<file path="config.mk">
export PLATFORM = ihp-sg13g2
export DESIGN_NAME = counter_seq_ctrl_flat
export DESIGN_NICKNAME = d
export VERILOG_FILES = /design/src/rtl/counter_seq_ctrl_if.sv /design/src/rtl/counter_seq_ctrl.sv /design/src/flat_wrapper.sv
export SDC_FILE = /design/constraint.sdc
export NUM_CORES = 1
export LEC_CHECK = 0
export BUFFER_PORTS_ARGS = -buffer_cell sg13g2_buf_2
export CAP_MARGIN = 20
export CORE_MARGIN = 17
export CORE_UTILIZATION = 50
export CTS_CLUSTER_SIZE = 4
export DETAILED_ROUTE_END_ITERATION = 8
export GPL_TIMING_DRIVEN = 0
export PLACE_DENSITY = 0.75
export RECOVER_POWER = 25
export SLEW_MARGIN = 20
export SYNTH_ARGS = -nofsm -noshare
export SYNTH_HDL_FRONTEND = slang
export SYNTH_SLANG_ARGS = --single-unit
</file>
<file path="constraint.sdc">
create_clock -name clk -period 1.25 [get_ports clk]
set_input_delay 0 -clock clk [delete_from_list [all_inputs] [get_ports clk]]
set_output_delay 0 -clock clk [all_outputs]
set_load 0.005 [all_outputs]
</file>
<file path="src/rtl/counter_seq_ctrl_if.sv">
// Config/control/status bundle for counter_seq_ctrl.
// The master side drives config and commands; the slave side is the sequencer.
interface counter_seq_ctrl_if #(
    parameter int unsigned WIDTH  = 12,
    parameter int unsigned PCNT_W = 4
);
    logic              cfg_valid;
    logic              cfg_ready;
    logic [WIDTH-1:0]  cfg_limit;
    logic [PCNT_W-1:0] cfg_periods;
    logic              start;
    logic              pause;
    logic              stop;
    logic [WIDTH-1:0]  count;
    logic [PCNT_W-1:0] period_cnt;
    logic              tick;
    logic              done;
    logic              busy;
    logic              err;

    modport master (
        output cfg_valid, cfg_limit, cfg_periods, start, pause, stop,
        input  cfg_ready, count, period_cnt, tick, done, busy, err
    );

    modport slave (
        input  cfg_valid, cfg_limit, cfg_periods, start, pause, stop,
        output cfg_ready, count, period_cnt, tick, done, busy, err
    );
endinterface

</file>
<file path="src/rtl/counter_seq_ctrl.sv">
// Programmable interval sequencer: 12-bit up-counter wrapping at a configurable limit,
// with start/pause/stop control, per-period tick and a done pulse after the last period.
module counter_seq_ctrl #(
    parameter int unsigned       WIDTH         = 12,
    parameter int unsigned       PCNT_W        = 4,
    parameter logic [WIDTH-1:0]  DEFAULT_LIMIT = WIDTH'(15)
) (
    input  logic                 clk,
    input  logic                 reset,
    counter_seq_ctrl_if.slave    bus
);
    typedef enum logic [1:0] {StIdle, StRun, StPause, StDone} state_e;

    state_e            state_q, state_d;
    logic [WIDTH-1:0]  count_q, count_d;
    logic [WIDTH-1:0]  limit_q, limit_d;
    logic [PCNT_W-1:0] periods_q, periods_d;
    logic [PCNT_W-1:0] period_cnt_q, period_cnt_d;
    logic              tick_q, tick_d;
    logic              done_q, done_d;
    logic              err_q, err_d;

    logic [WIDTH-1:0]  eff_limit;
    logic [PCNT_W-1:0] pcnt_inc;

    // A same-cycle config offer takes effect for a start in that cycle.
    assign eff_limit = bus.cfg_valid ? bus.cfg_limit : limit_q;
    assign pcnt_inc  = period_cnt_q + 1'b1;

    always_comb begin
        state_d      = state_q;
        count_d      = count_q;
        limit_d      = limit_q;
        periods_d    = periods_q;
        period_cnt_d = period_cnt_q;
        tick_d       = 1'b0;
        done_d       = 1'b0;
        err_d        = 1'b0;

        unique case (state_q)
            StIdle: begin
                if (bus.cfg_valid) begin
                    limit_d   = bus.cfg_limit;
                    periods_d = bus.cfg_periods;
                end
                if (bus.start) begin
                    if (eff_limit != '0) begin
                        state_d      = StRun;
                        count_d      = '0;
                        period_cnt_d = '0;
                    end else begin
                        err_d = 1'b1;
                    end
                end
            end
            StRun: begin
                if (bus.stop) begin
                    state_d      = StIdle;
                    count_d      = '0;
                    period_cnt_d = '0;
                end else if (bus.pause) begin
                    state_d = StPause;
                end else if (count_q != limit_q) begin
                    count_d = count_q + 1'b1;
                end else begin
                    count_d      = '0;
                    tick_d       = 1'b1;
                    period_cnt_d = pcnt_inc;
                    if (periods_q != '0 && pcnt_inc == periods_q) begin
                        state_d = StDone;
                        done_d  = 1'b1;
                    end
                end
            end
            StPause: begin
                if (bus.stop) begin
                    state_d      = StIdle;
                    count_d      = '0;
                    period_cnt_d = '0;
                end else if (bus.start) begin
                    state_d = StRun;
                end
            end
            StDone: begin
                state_d = StIdle;
                count_d = '0;
            end
            default: state_d = StIdle;
        endcase
    end

    always_ff @(posedge clk) begin
        if (reset) begin
            state_q      <= StIdle;
            count_q      <= '0;
            limit_q      <= DEFAULT_LIMIT;
            periods_q    <= '0;
            period_cnt_q <= '0;
            tick_q       <= 1'b0;
            done_q       <= 1'b0;
            err_q        <= 1'b0;
        end else begin
            state_q      <= state_d;
            count_q      <= count_d;
            limit_q      <= limit_d;
            periods_q    <= periods_d;
            period_cnt_q <= period_cnt_d;
            tick_q       <= tick_d;
            done_q       <= done_d;
            err_q        <= err_d;
        end
    end

    assign bus.count      = count_q;
    assign bus.period_cnt = period_cnt_q;
    assign bus.tick       = tick_q;
    assign bus.done       = done_q;
    assign bus.err        = err_q;
    assign bus.cfg_ready  = (state_q == StIdle);
    assign bus.busy       = (state_q == StRun) || (state_q == StPause);
endmodule

</file>
<file path="src/flat_wrapper.sv">
// flat-port wrapper written by rule: the top's interface ports become plain ports
module counter_seq_ctrl_flat 
#(
    parameter int unsigned       WIDTH         = 12,
    parameter int unsigned       PCNT_W        = 4,
    parameter logic [WIDTH-1:0]  DEFAULT_LIMIT = WIDTH'(15)
)
  (clk, reset, bus_cfg_valid, bus_cfg_limit, bus_cfg_periods, bus_start, bus_pause, bus_stop, bus_cfg_ready, bus_count, bus_period_cnt, bus_tick, bus_done, bus_busy, bus_err);
  counter_seq_ctrl_if #(.WIDTH(WIDTH), .PCNT_W(PCNT_W)) bus_i ();
  input  logic clk;
  input  logic reset;
  input wire logic [$bits(bus_i.cfg_valid)-1:0] bus_cfg_valid;
  input wire logic [$bits(bus_i.cfg_limit)-1:0] bus_cfg_limit;
  input wire logic [$bits(bus_i.cfg_periods)-1:0] bus_cfg_periods;
  input wire logic [$bits(bus_i.start)-1:0] bus_start;
  input wire logic [$bits(bus_i.pause)-1:0] bus_pause;
  input wire logic [$bits(bus_i.stop)-1:0] bus_stop;
  output wire logic [$bits(bus_i.cfg_ready)-1:0] bus_cfg_ready;
  output wire logic [$bits(bus_i.count)-1:0] bus_count;
  output wire logic [$bits(bus_i.period_cnt)-1:0] bus_period_cnt;
  output wire logic [$bits(bus_i.tick)-1:0] bus_tick;
  output wire logic [$bits(bus_i.done)-1:0] bus_done;
  output wire logic [$bits(bus_i.busy)-1:0] bus_busy;
  output wire logic [$bits(bus_i.err)-1:0] bus_err;
  assign bus_i.cfg_valid = bus_cfg_valid;
  assign bus_i.cfg_limit = bus_cfg_limit;
  assign bus_i.cfg_periods = bus_cfg_periods;
  assign bus_i.start = bus_start;
  assign bus_i.pause = bus_pause;
  assign bus_i.stop = bus_stop;
  assign bus_cfg_ready = bus_i.cfg_ready;
  assign bus_count = bus_i.count;
  assign bus_period_cnt = bus_i.period_cnt;
  assign bus_tick = bus_i.tick;
  assign bus_done = bus_i.done;
  assign bus_busy = bus_i.busy;
  assign bus_err = bus_i.err;
  counter_seq_ctrl #(.WIDTH(WIDTH), .PCNT_W(PCNT_W), .DEFAULT_LIMIT(DEFAULT_LIMIT)) u_core (.clk(clk), .reset(reset), .bus(bus_i));
endmodule
</file>
==> results of run 1 <==
-- through the flow --
stage	setup WS [ns]	std cells	area (um2)	hold slack [ns]	util [%]
final	-0.116	400	5500	0.0306	74.9
after global routing	-0.197	400	5500	0.0212	74.9
after CTS	-0.0799	389	5400	0.0103	73.5
after detailed placement	-0.495	340	4650	0.175	63.3
after global placement	-0.184	329	4570	0.174	62.3
after floorplan	0.0515	287	4190	0.0605	-
-- repair_timing --
action / CTS / global route
pin swaps: 27 / 13
hold endpoints to repair: 20 / 0
setup endpoints to repair: 29 / 27
setup buffers: 22 / 13
hold buffers: 18 / 0
gates resized for setup: 37 / 8
-- per-layer routing --
metal   up-vias  routed length, um  track usage (%)
Metal1     1143                  -                -
Metal2      934               4240             19.1
Metal3       51               3650             11.6
Metal4        0                222           0.0921
Metal5        -                  0                0
-- worst paths after layout --
path	from	end	slack (ns)	cells past startpoint
setup / recovery	u_core.state_q[0]	u_core.bus.count[9]	-0.12	11
hold reg to reg	u_core.periods_q[3]	u_core.periods_q[3]	0.33	2
setup reg to reg	u_core.state_q[0]	u_core.bus.count[9]	-0.12	11
hold / removal	reset	u_core.state_q[1]	0.03	4
-- placed cells by master, fill, tap and decap left out, types with 4 or more instances in the layout --
cell type | netlist | final
buf_2 | 4 | 46
nand2_1 | 46 | 45
buf_1 | 6 | 39
tiehi | 1 | 37
dfrbpq_1 | 37 | 24
a21oi_1 | 23 | 23
xnor2_1 | 22 | 22
dlygate4sd3_1 | 0 | 18
buf_4 | 1 | 13
dfrbpq_2 | 0 | 13
nor2_2 | 11 | 12
inv_1 | 9 | 12
nor2_1 | 12 | 11
nor3_1 | 13 | 11
nor4_1 | 12 | 11
o21ai_1 | 8 | 8
buf_8 | 2 | 6
nand4_1 | 6 | 6
xor2_1 | 5 | 5
nand2b_1 | 5 | 5
nand3_1 | 5 | 5
nor4_2 | 3 | 4
-- flip-flops by register name (all words and copies together), names as in the netlist --
| signal | count |
|---|---|
| u_core.periods_q | 4 |
| u_core.bus.done | 1 |
| u_core.bus.tick | 1 |
| u_core.state_q | 2 |
| u_core.bus.period_cnt | 4 |
| u_core.bus.err | 1 |
| u_core.bus.count | 12 |
| u_core.limit_q | 12 |
-- final cells by class --
cell class / instances / share of cell area, %
repair buffers: 103 / 20.2
tie cells: 37 / 4.88
flip-flops and latches: 37 / 33.4
inverters: 9 / 0.891
clock inverters: 3 / 0.297
clock buffers: 9 / 2.38
multi-input cells: 191 / 35.6
plain buffers: 11 / 2.31
-- cell families after synthesis --
logic type                count (synthesis)  share of synthesized area (%)
buffers and inverters                    22                           4.85
DFF                                      37                           46.1
and+or+nand+nor                         127                           29.7
xor gates and xnor gates                 27                           9.97
AOI/OAI and AO/OA                        37                           9.19
other                                     1                          0.185
-- worst reg2reg max path, stage by stage (launching register included) --
cell and delay, ns:
dfrbpq_2 0.19, buf_8 0.07, buf_8 0.07, or2_1 0.08, a21o_1 0.12, nand2_2 0.07, buf_8 0.09, or2_1 0.12
o21ai_1 0.18, buf_8 0.14, buf_16 0.08, nor2_2 0.03
-- power by group --
part / switching (W) / internal (W)
registers: 0.0000262 / 0.00165
logic: 0.000164 / 0.000182
clock network: 0.000270 / 0.000271
total: 0.000460 / 0.00210
==> summary.md, run 1 <==
| Metric | Value |
|---|---|
| Share of post-route cells with drive strength above 1 | `25.3%` |
| Highest Clock Rate | `0.732 GHz` |
| Max-fanout violation count | `0` |
| Ys Warns | `1` |
| Cells after synthesis | `251` |
| Filler cells | `362` |
| Via count | `2128` |
| Avg Inst Size Synth | `15.7 um2` |
| Detailed Route WL | `8110 um` |
| Die area | `0.0150 mm2` |
| CP max-delay cell | `dfrbpq_2` |
| Final period util | `109%` |
| Synth cell count leaders | `nand2_1 (46), dfrbpq_1 (37), a21oi_1 (23)` |
| Synth area leaders | `dfrbpq_1 (46%), nand2_1 (8.5%), xnor2_1 (8.1%), a21oi_1 (5.3%), nor4_1 (3.3%)` |
| # diodes | `0` |
| Nets@finish | `421` |
| Slowest stage delay, CP | `0.19 ns` |
| Netlist cell types | `31` |
| Pleak | `146 nW` |
| Yosys reg bits | `37` |
| 1st-iter DRT viols | `163` |
| Area leader, netlist | `dfrbpq_1` |
| Worst vdd ir | `11100 uV` |
| Post-synthesis sequential area ratio | `46.1%` |
| Most common cell on crit path | `buf_8` |
| H-tree Lvls | `3` |
| Post-route DRC violation count | `0` |
| Status | `finished, violations left` |
| Count leader, synth | `nand2_1` |
| Setup violations, final | `17` |
| Worst Tran Pin Value | `0.205 ns` |
| Max Slew Vio Count | `0` |
| IO Count | `43` |
| Clk Latency, worst-skew pair | `0.22 ns` |
| Required time worst endpoint | `1.36 ns` |
| Initial Util | `53.5%` |
| Wirelength per Cell | `20.3 um` |
| Synth Flop Type | `dfrbpq_1` |
| Worst Setup End Kind | `flip-flop` |
| Port Buf Inserts | `42` |
| Power consumption | `0.00256 W` |
| Synth top area share | `46.1%` |
| CP Launch Type | `flip-flop` |
| Buf/Inv on CP | `5` |
| Relative slew slack | `91.8%` |
| Failing checks | `setup timing` |
| Area of the multi-input gates | `0.00196 mm2` |
| RSZ-0062 raised after global routing | `true` |
| RePlAce Congestion | `0.518` |
| Tap Count | `0` |
| Post-layout minimum cycle time | `1.37 ns` |
| Family with the most delay on the worst path | `buffers and inverters` |
| First-pass iteration count of the detailed router | `4` |
| Reg area | `0.00184 mm2` |
| Rows | `22` |
| First-pass GRT wire length | `12700 um` |
| Largest net degree at the start of global routing | `9` |
| Initial antenna violation count | `0` |
| Clock skew | `0.00355 ns` |
| Die height | `123 um` |
| Root buffer cell | `buf_4` |
| ANT nets after route | `0` |
| TritonCTS clock tree | `built` |
| Setup ws final | `-0.116 ns` |
| Vias per cell | `5.32` |
| Worst Hold Class | `input pin to flip-flop` |
| Global route overflow | `0` |
| CTS buffer count | `9` |
| Pwr dens | `466 mW/mm2` |
| Clock slew at reported path FFs | `0.04 ns` |
| HPWL Detailed | `5750 um` |
| Maximum clock insertion buffer count | `2` |
| Core Footprint | `0.00734 mm2` |
| Setup Crit Path Kind | `flip-flop to flip-flop` |
| CP Data Arrival Time | `1.48 ns` |
| GRT Util Overall | `7.46%` |
| Mapped cell area | `0.00393 mm2` |
| Final hold violation count | `0` |
| Total negative setup slack | `-1.45 ns` |
| Die W | `123 um` |
| CTS sink count | `37` |
| Max Cap Viol | `0` |
| Vias in the first global route | `2098` |
| CP Cell Sequence | `buf_8 -> buf_8 -> or2_1 -> a21o_1 -> nand2_2 -> buf_8 -> or2_1 -> o21ai_1 -> buf_8 -> buf_16 -> nor2_2` |
| Crit path max fanout | `8` |
| Area grow syn2layout | `39.9%` |
Note: power is estimated with default switching activity, not from simulation.
==> run 2: changes to the inputs <==
--- a/config.mk
+++ b/config.mk
@@ -9,6 +9,7 @@
 export CAP_MARGIN = 20
 export CORE_MARGIN = 17
 export CORE_UTILIZATION = 50
+export CTS_BUF_LIST = sg13g2_buf_8
 export CTS_CLUSTER_SIZE = 4
 export DETAILED_ROUTE_END_ITERATION = 8
 export GPL_TIMING_DRIVEN = 0
==> summary.md, run 2 (synthesized netlist as in run 1, its figures left out) <==
| Metric | Value |
|---|---|
| CP max-delay cell | `nor4_1` |
| Worst Tran Pin Value | `0.235 ns (+0.0298 ns)` |
| 1st-iter DRT viols | `108 (-34%)` |
| Clock slew at reported path FFs | `0.03 ns (about the same)` |
| Largest net degree at the start of global routing | `9 (unchanged)` |
| Required time worst endpoint | `1.30 ns (-0.06 ns)` |
| TritonCTS clock tree | `built` |
| HPWL Detailed | `5750 um (unchanged)` |
| CP Launch Type | `flip-flop` |
| Area grow syn2layout | `38.0%` |
| Reg power frac | `58.9% (-6.5 points)` |
| Die area | `0.0150 mm2 (unchanged)` |
| Buf/Inv on CP | `6 (+1)` |
| Maximum clock insertion buffer count | `2 (unchanged)` |
| Status | `finished, violations left` |
| CP Data Arrival Time | `1.38 ns (-0.10 ns)` |
| Crit path max fanout | `8 (unchanged)` |
| Die height | `123 um (unchanged)` |
| Metal2 usage | `18.1% (-0.98 points)` |
| H-tree Lvls | `3 (unchanged)` |
| Clock skew | `0.00168 ns (-0.00187 ns)` |
| Rows | `22 (unchanged)` |
| Reg area | `0.00184 mm2 (about the same)` |
| Clk Latency, worst-skew pair | `0.17 ns (-0.05 ns)` |
| CTS sink count | `37 (unchanged)` |
| # diodes | `0 (unchanged)` |
| CTS buffer count | `9 (unchanged)` |
| Worst Setup End Kind | `flip-flop` |
| Highest Clock Rate | `0.751 GHz (+2.6%)` |
| First-pass iteration count of the detailed router | `4 (unchanged)` |
| Post-route DRC violation count | `0 (unchanged)` |
| Vias per cell | `5.33 (+0.23%)` |
| Max Slew Vio Count | `0 (unchanged)` |
| Final hold violation count | `0 (unchanged)` |
| Family with the most delay on the worst path | `buffers and inverters` |
| Share of total power in combinational logic | `11.5% (-2.0 points)` |
| Share of post-route cells with drive strength above 1 | `26.3% (+1.1 points)` |
| Slowest stage delay, CP | `0.23 ns (+0.04 ns)` |
| Via count | `2085 (-2.0%)` |
| Wirelength per Cell | `20.2 um (-0.15%)` |
| Failing checks | `setup timing` |
| Internal power | `0.00236 W (+12%)` |
| Nets@finish | `412 (-2.1%)` |
| First-pass GRT wire length | `12300 um (-3.3%)` |
| Final period util | `107% (-2.8 points)` |
| Detailed Route WL | `7910 um (-2.4%)` |
| Global route overflow | `0 (unchanged)` |
| Max-fanout violation count | `0 (unchanged)` |
| Die W | `123 um (unchanged)` |
| Setup ws final | `-0.0813 ns (+0.0348 ns)` |
| Worst vdd ir | `8340 uV (-25%)` |
| Initial Util | `53.5% (unchanged)` |
| Clock share of power | `29.6% (+8.5 points)` |
| ANT nets after route | `0 (unchanged)` |
| Switch Pwr | `0.000500 W (+8.7%)` |
| Vias in the first global route | `2068 (-1.4%)` |
| Total negative setup slack | `-0.884 ns (+0.570 ns)` |
| Switching Fraction | `17.5% (-0.46 points)` |
| CP Cell Sequence | `buf_4 -> buf_4 -> nor2_2 -> inv_1 -> a221oi_1 -> buf_2 -> buf_1 -> buf_1 -> nor4_1 -> xnor2_1 -> nor2_2` |
| Port Buf Inserts | `42 (unchanged)` |
| Max Cap Viol | `0 (unchanged)` |
| Pwr dens | `527 mW/mm2 (+13%)` |
| Metal4 usage | `0.0921% (unchanged)` |
| GRT Util Overall | `7.22% (-0.24 points)` |
| Core Footprint | `0.00734 mm2 (unchanged)` |
| Filler cells | `362 (unchanged)` |
| Initial antenna violation count | `0 (unchanged)` |
| Root buffer cell | `buf_8` |
| Area of the multi-input gates | `0.00198 mm2 (+0.93%)` |
| Setup Crit Path Kind | `flip-flop to flip-flop` |
| GRT busiest layer | `Metal2` |
| Grt Metal3 use | `11.5% (-0.092 points)` |
| Pleak | `151 nW (+3.3%)` |
| Most frequent cells in the layout | `buf_2 (46), buf_1 (46), nand2_1 (45), tiehi (37)` |
| Setup violations, final | `14 (-3)` |
| Dpl ws | `-0.495 ns (unchanged)` |
| RePlAce Congestion | `0.518 (unchanged)` |
| RSZ-0062 raised after global routing | `true` |
| IO Count | `43 (unchanged)` |
| Post-layout minimum cycle time | `1.33 ns (-0.0348 ns)` |
| Relative slew slack | `90.6% (-1.2 points)` |
| Worst Hold Class | `input pin to flip-flop` |
| Tap Count | `0 (unchanged)` |
[run 2: worst reg2reg max path: stages, from the launching register on]
cell      delay, ns
dfrbpq_1       0.17
buf_4          0.09
buf_4          0.11
nor2_2         0.06
inv_1          0.03
a221oi_1       0.04
buf_2          0.11
buf_1          0.07
buf_1          0.08
nor4_1         0.23
xnor2_1        0.15
nor2_2         0.05
[run 2: final timing paths]
check | cells after the start | endpoint | startpoint | slack, ns
worst min register to register | 2 | u_core.limit_q[4] | u_core.limit_q[4] | 0.32
worst max-delay path | 11 | u_core.bus.count[5] | u_core.state_q[1] | -0.08
worst min-delay path | 3 | u_core.periods_q[0] | bus_cfg_periods[0] | 0.005
worst max register to register | 11 | u_core.bus.count[5] | u_core.state_q[1] | -0.08
[run 2: layout make-up]
type | instances | area share (%)
repair buffers | 94 | 17.3
flip-flops and latches | 37 | 33.9
clock inverters | 3 | 0.301
inverters | 9 | 0.904
plain buffers | 11 | 2.31
tie cells | 37 | 4.95
multi-input cells | 191 | 36.4
clock buffers | 9 | 3.92
[run 2: repair_timing]
item,4_1_cts,5_1_grt
resized for setup,34,17
hold buffers,3,0
endpoints found under the setup margin,28,27
setup buffers,24,21
hold endpoints to repair,3,0
gates cloned,0,0
pin swaps,26,24
[run 2: routing by layer]
| metal | part of all wire (%) | vias up | wire (um) |
|---|---|---|---|
| Metal1 | - | 1126 | - |
| Metal2 | 51 | 911 | 4000 |
| Metal3 | 46 | 48 | 3620 |
| Metal4 | 3.6 | 0 | 282 |
| Metal5 | 0 | - | 0 |
[run 2: per-stage QoR]
stage / hold slack (ns) / cell area, um2 / util [%] / instances / total power, W
after floorplan: 0.0605 / 4190 / - / 287 / 0.00184
after global placement: 0.174 / 4570 / 62.3 / 329 / 0.00191
after detailed placement: 0.175 / 4650 / 63.3 / 340 / 0.00193
after CTS: 0.000632 / 5260 / 71.7 / 377 / 0.00284
after global routing: 0.00364 / 5420 / 73.8 / 391 / 0.00296
final: 0.00474 / 5420 / 73.8 / 391 / 0.00286
[run 2: power groups by stage]
stage | combinational (W) | sequential [W] | clock (W)
after floorplan | 0.000163 | 0.00168 | 0
after global placement | 0.000228 | 0.00169 | 0
after detailed placement | 0.000241 | 0.00169 | 0
after CTS | 0.000297 | 0.00168 | 0.000863
after global routing | 0.000363 | 0.00168 | 0.000909
final | 0.000328 | 0.00168 | 0.000846
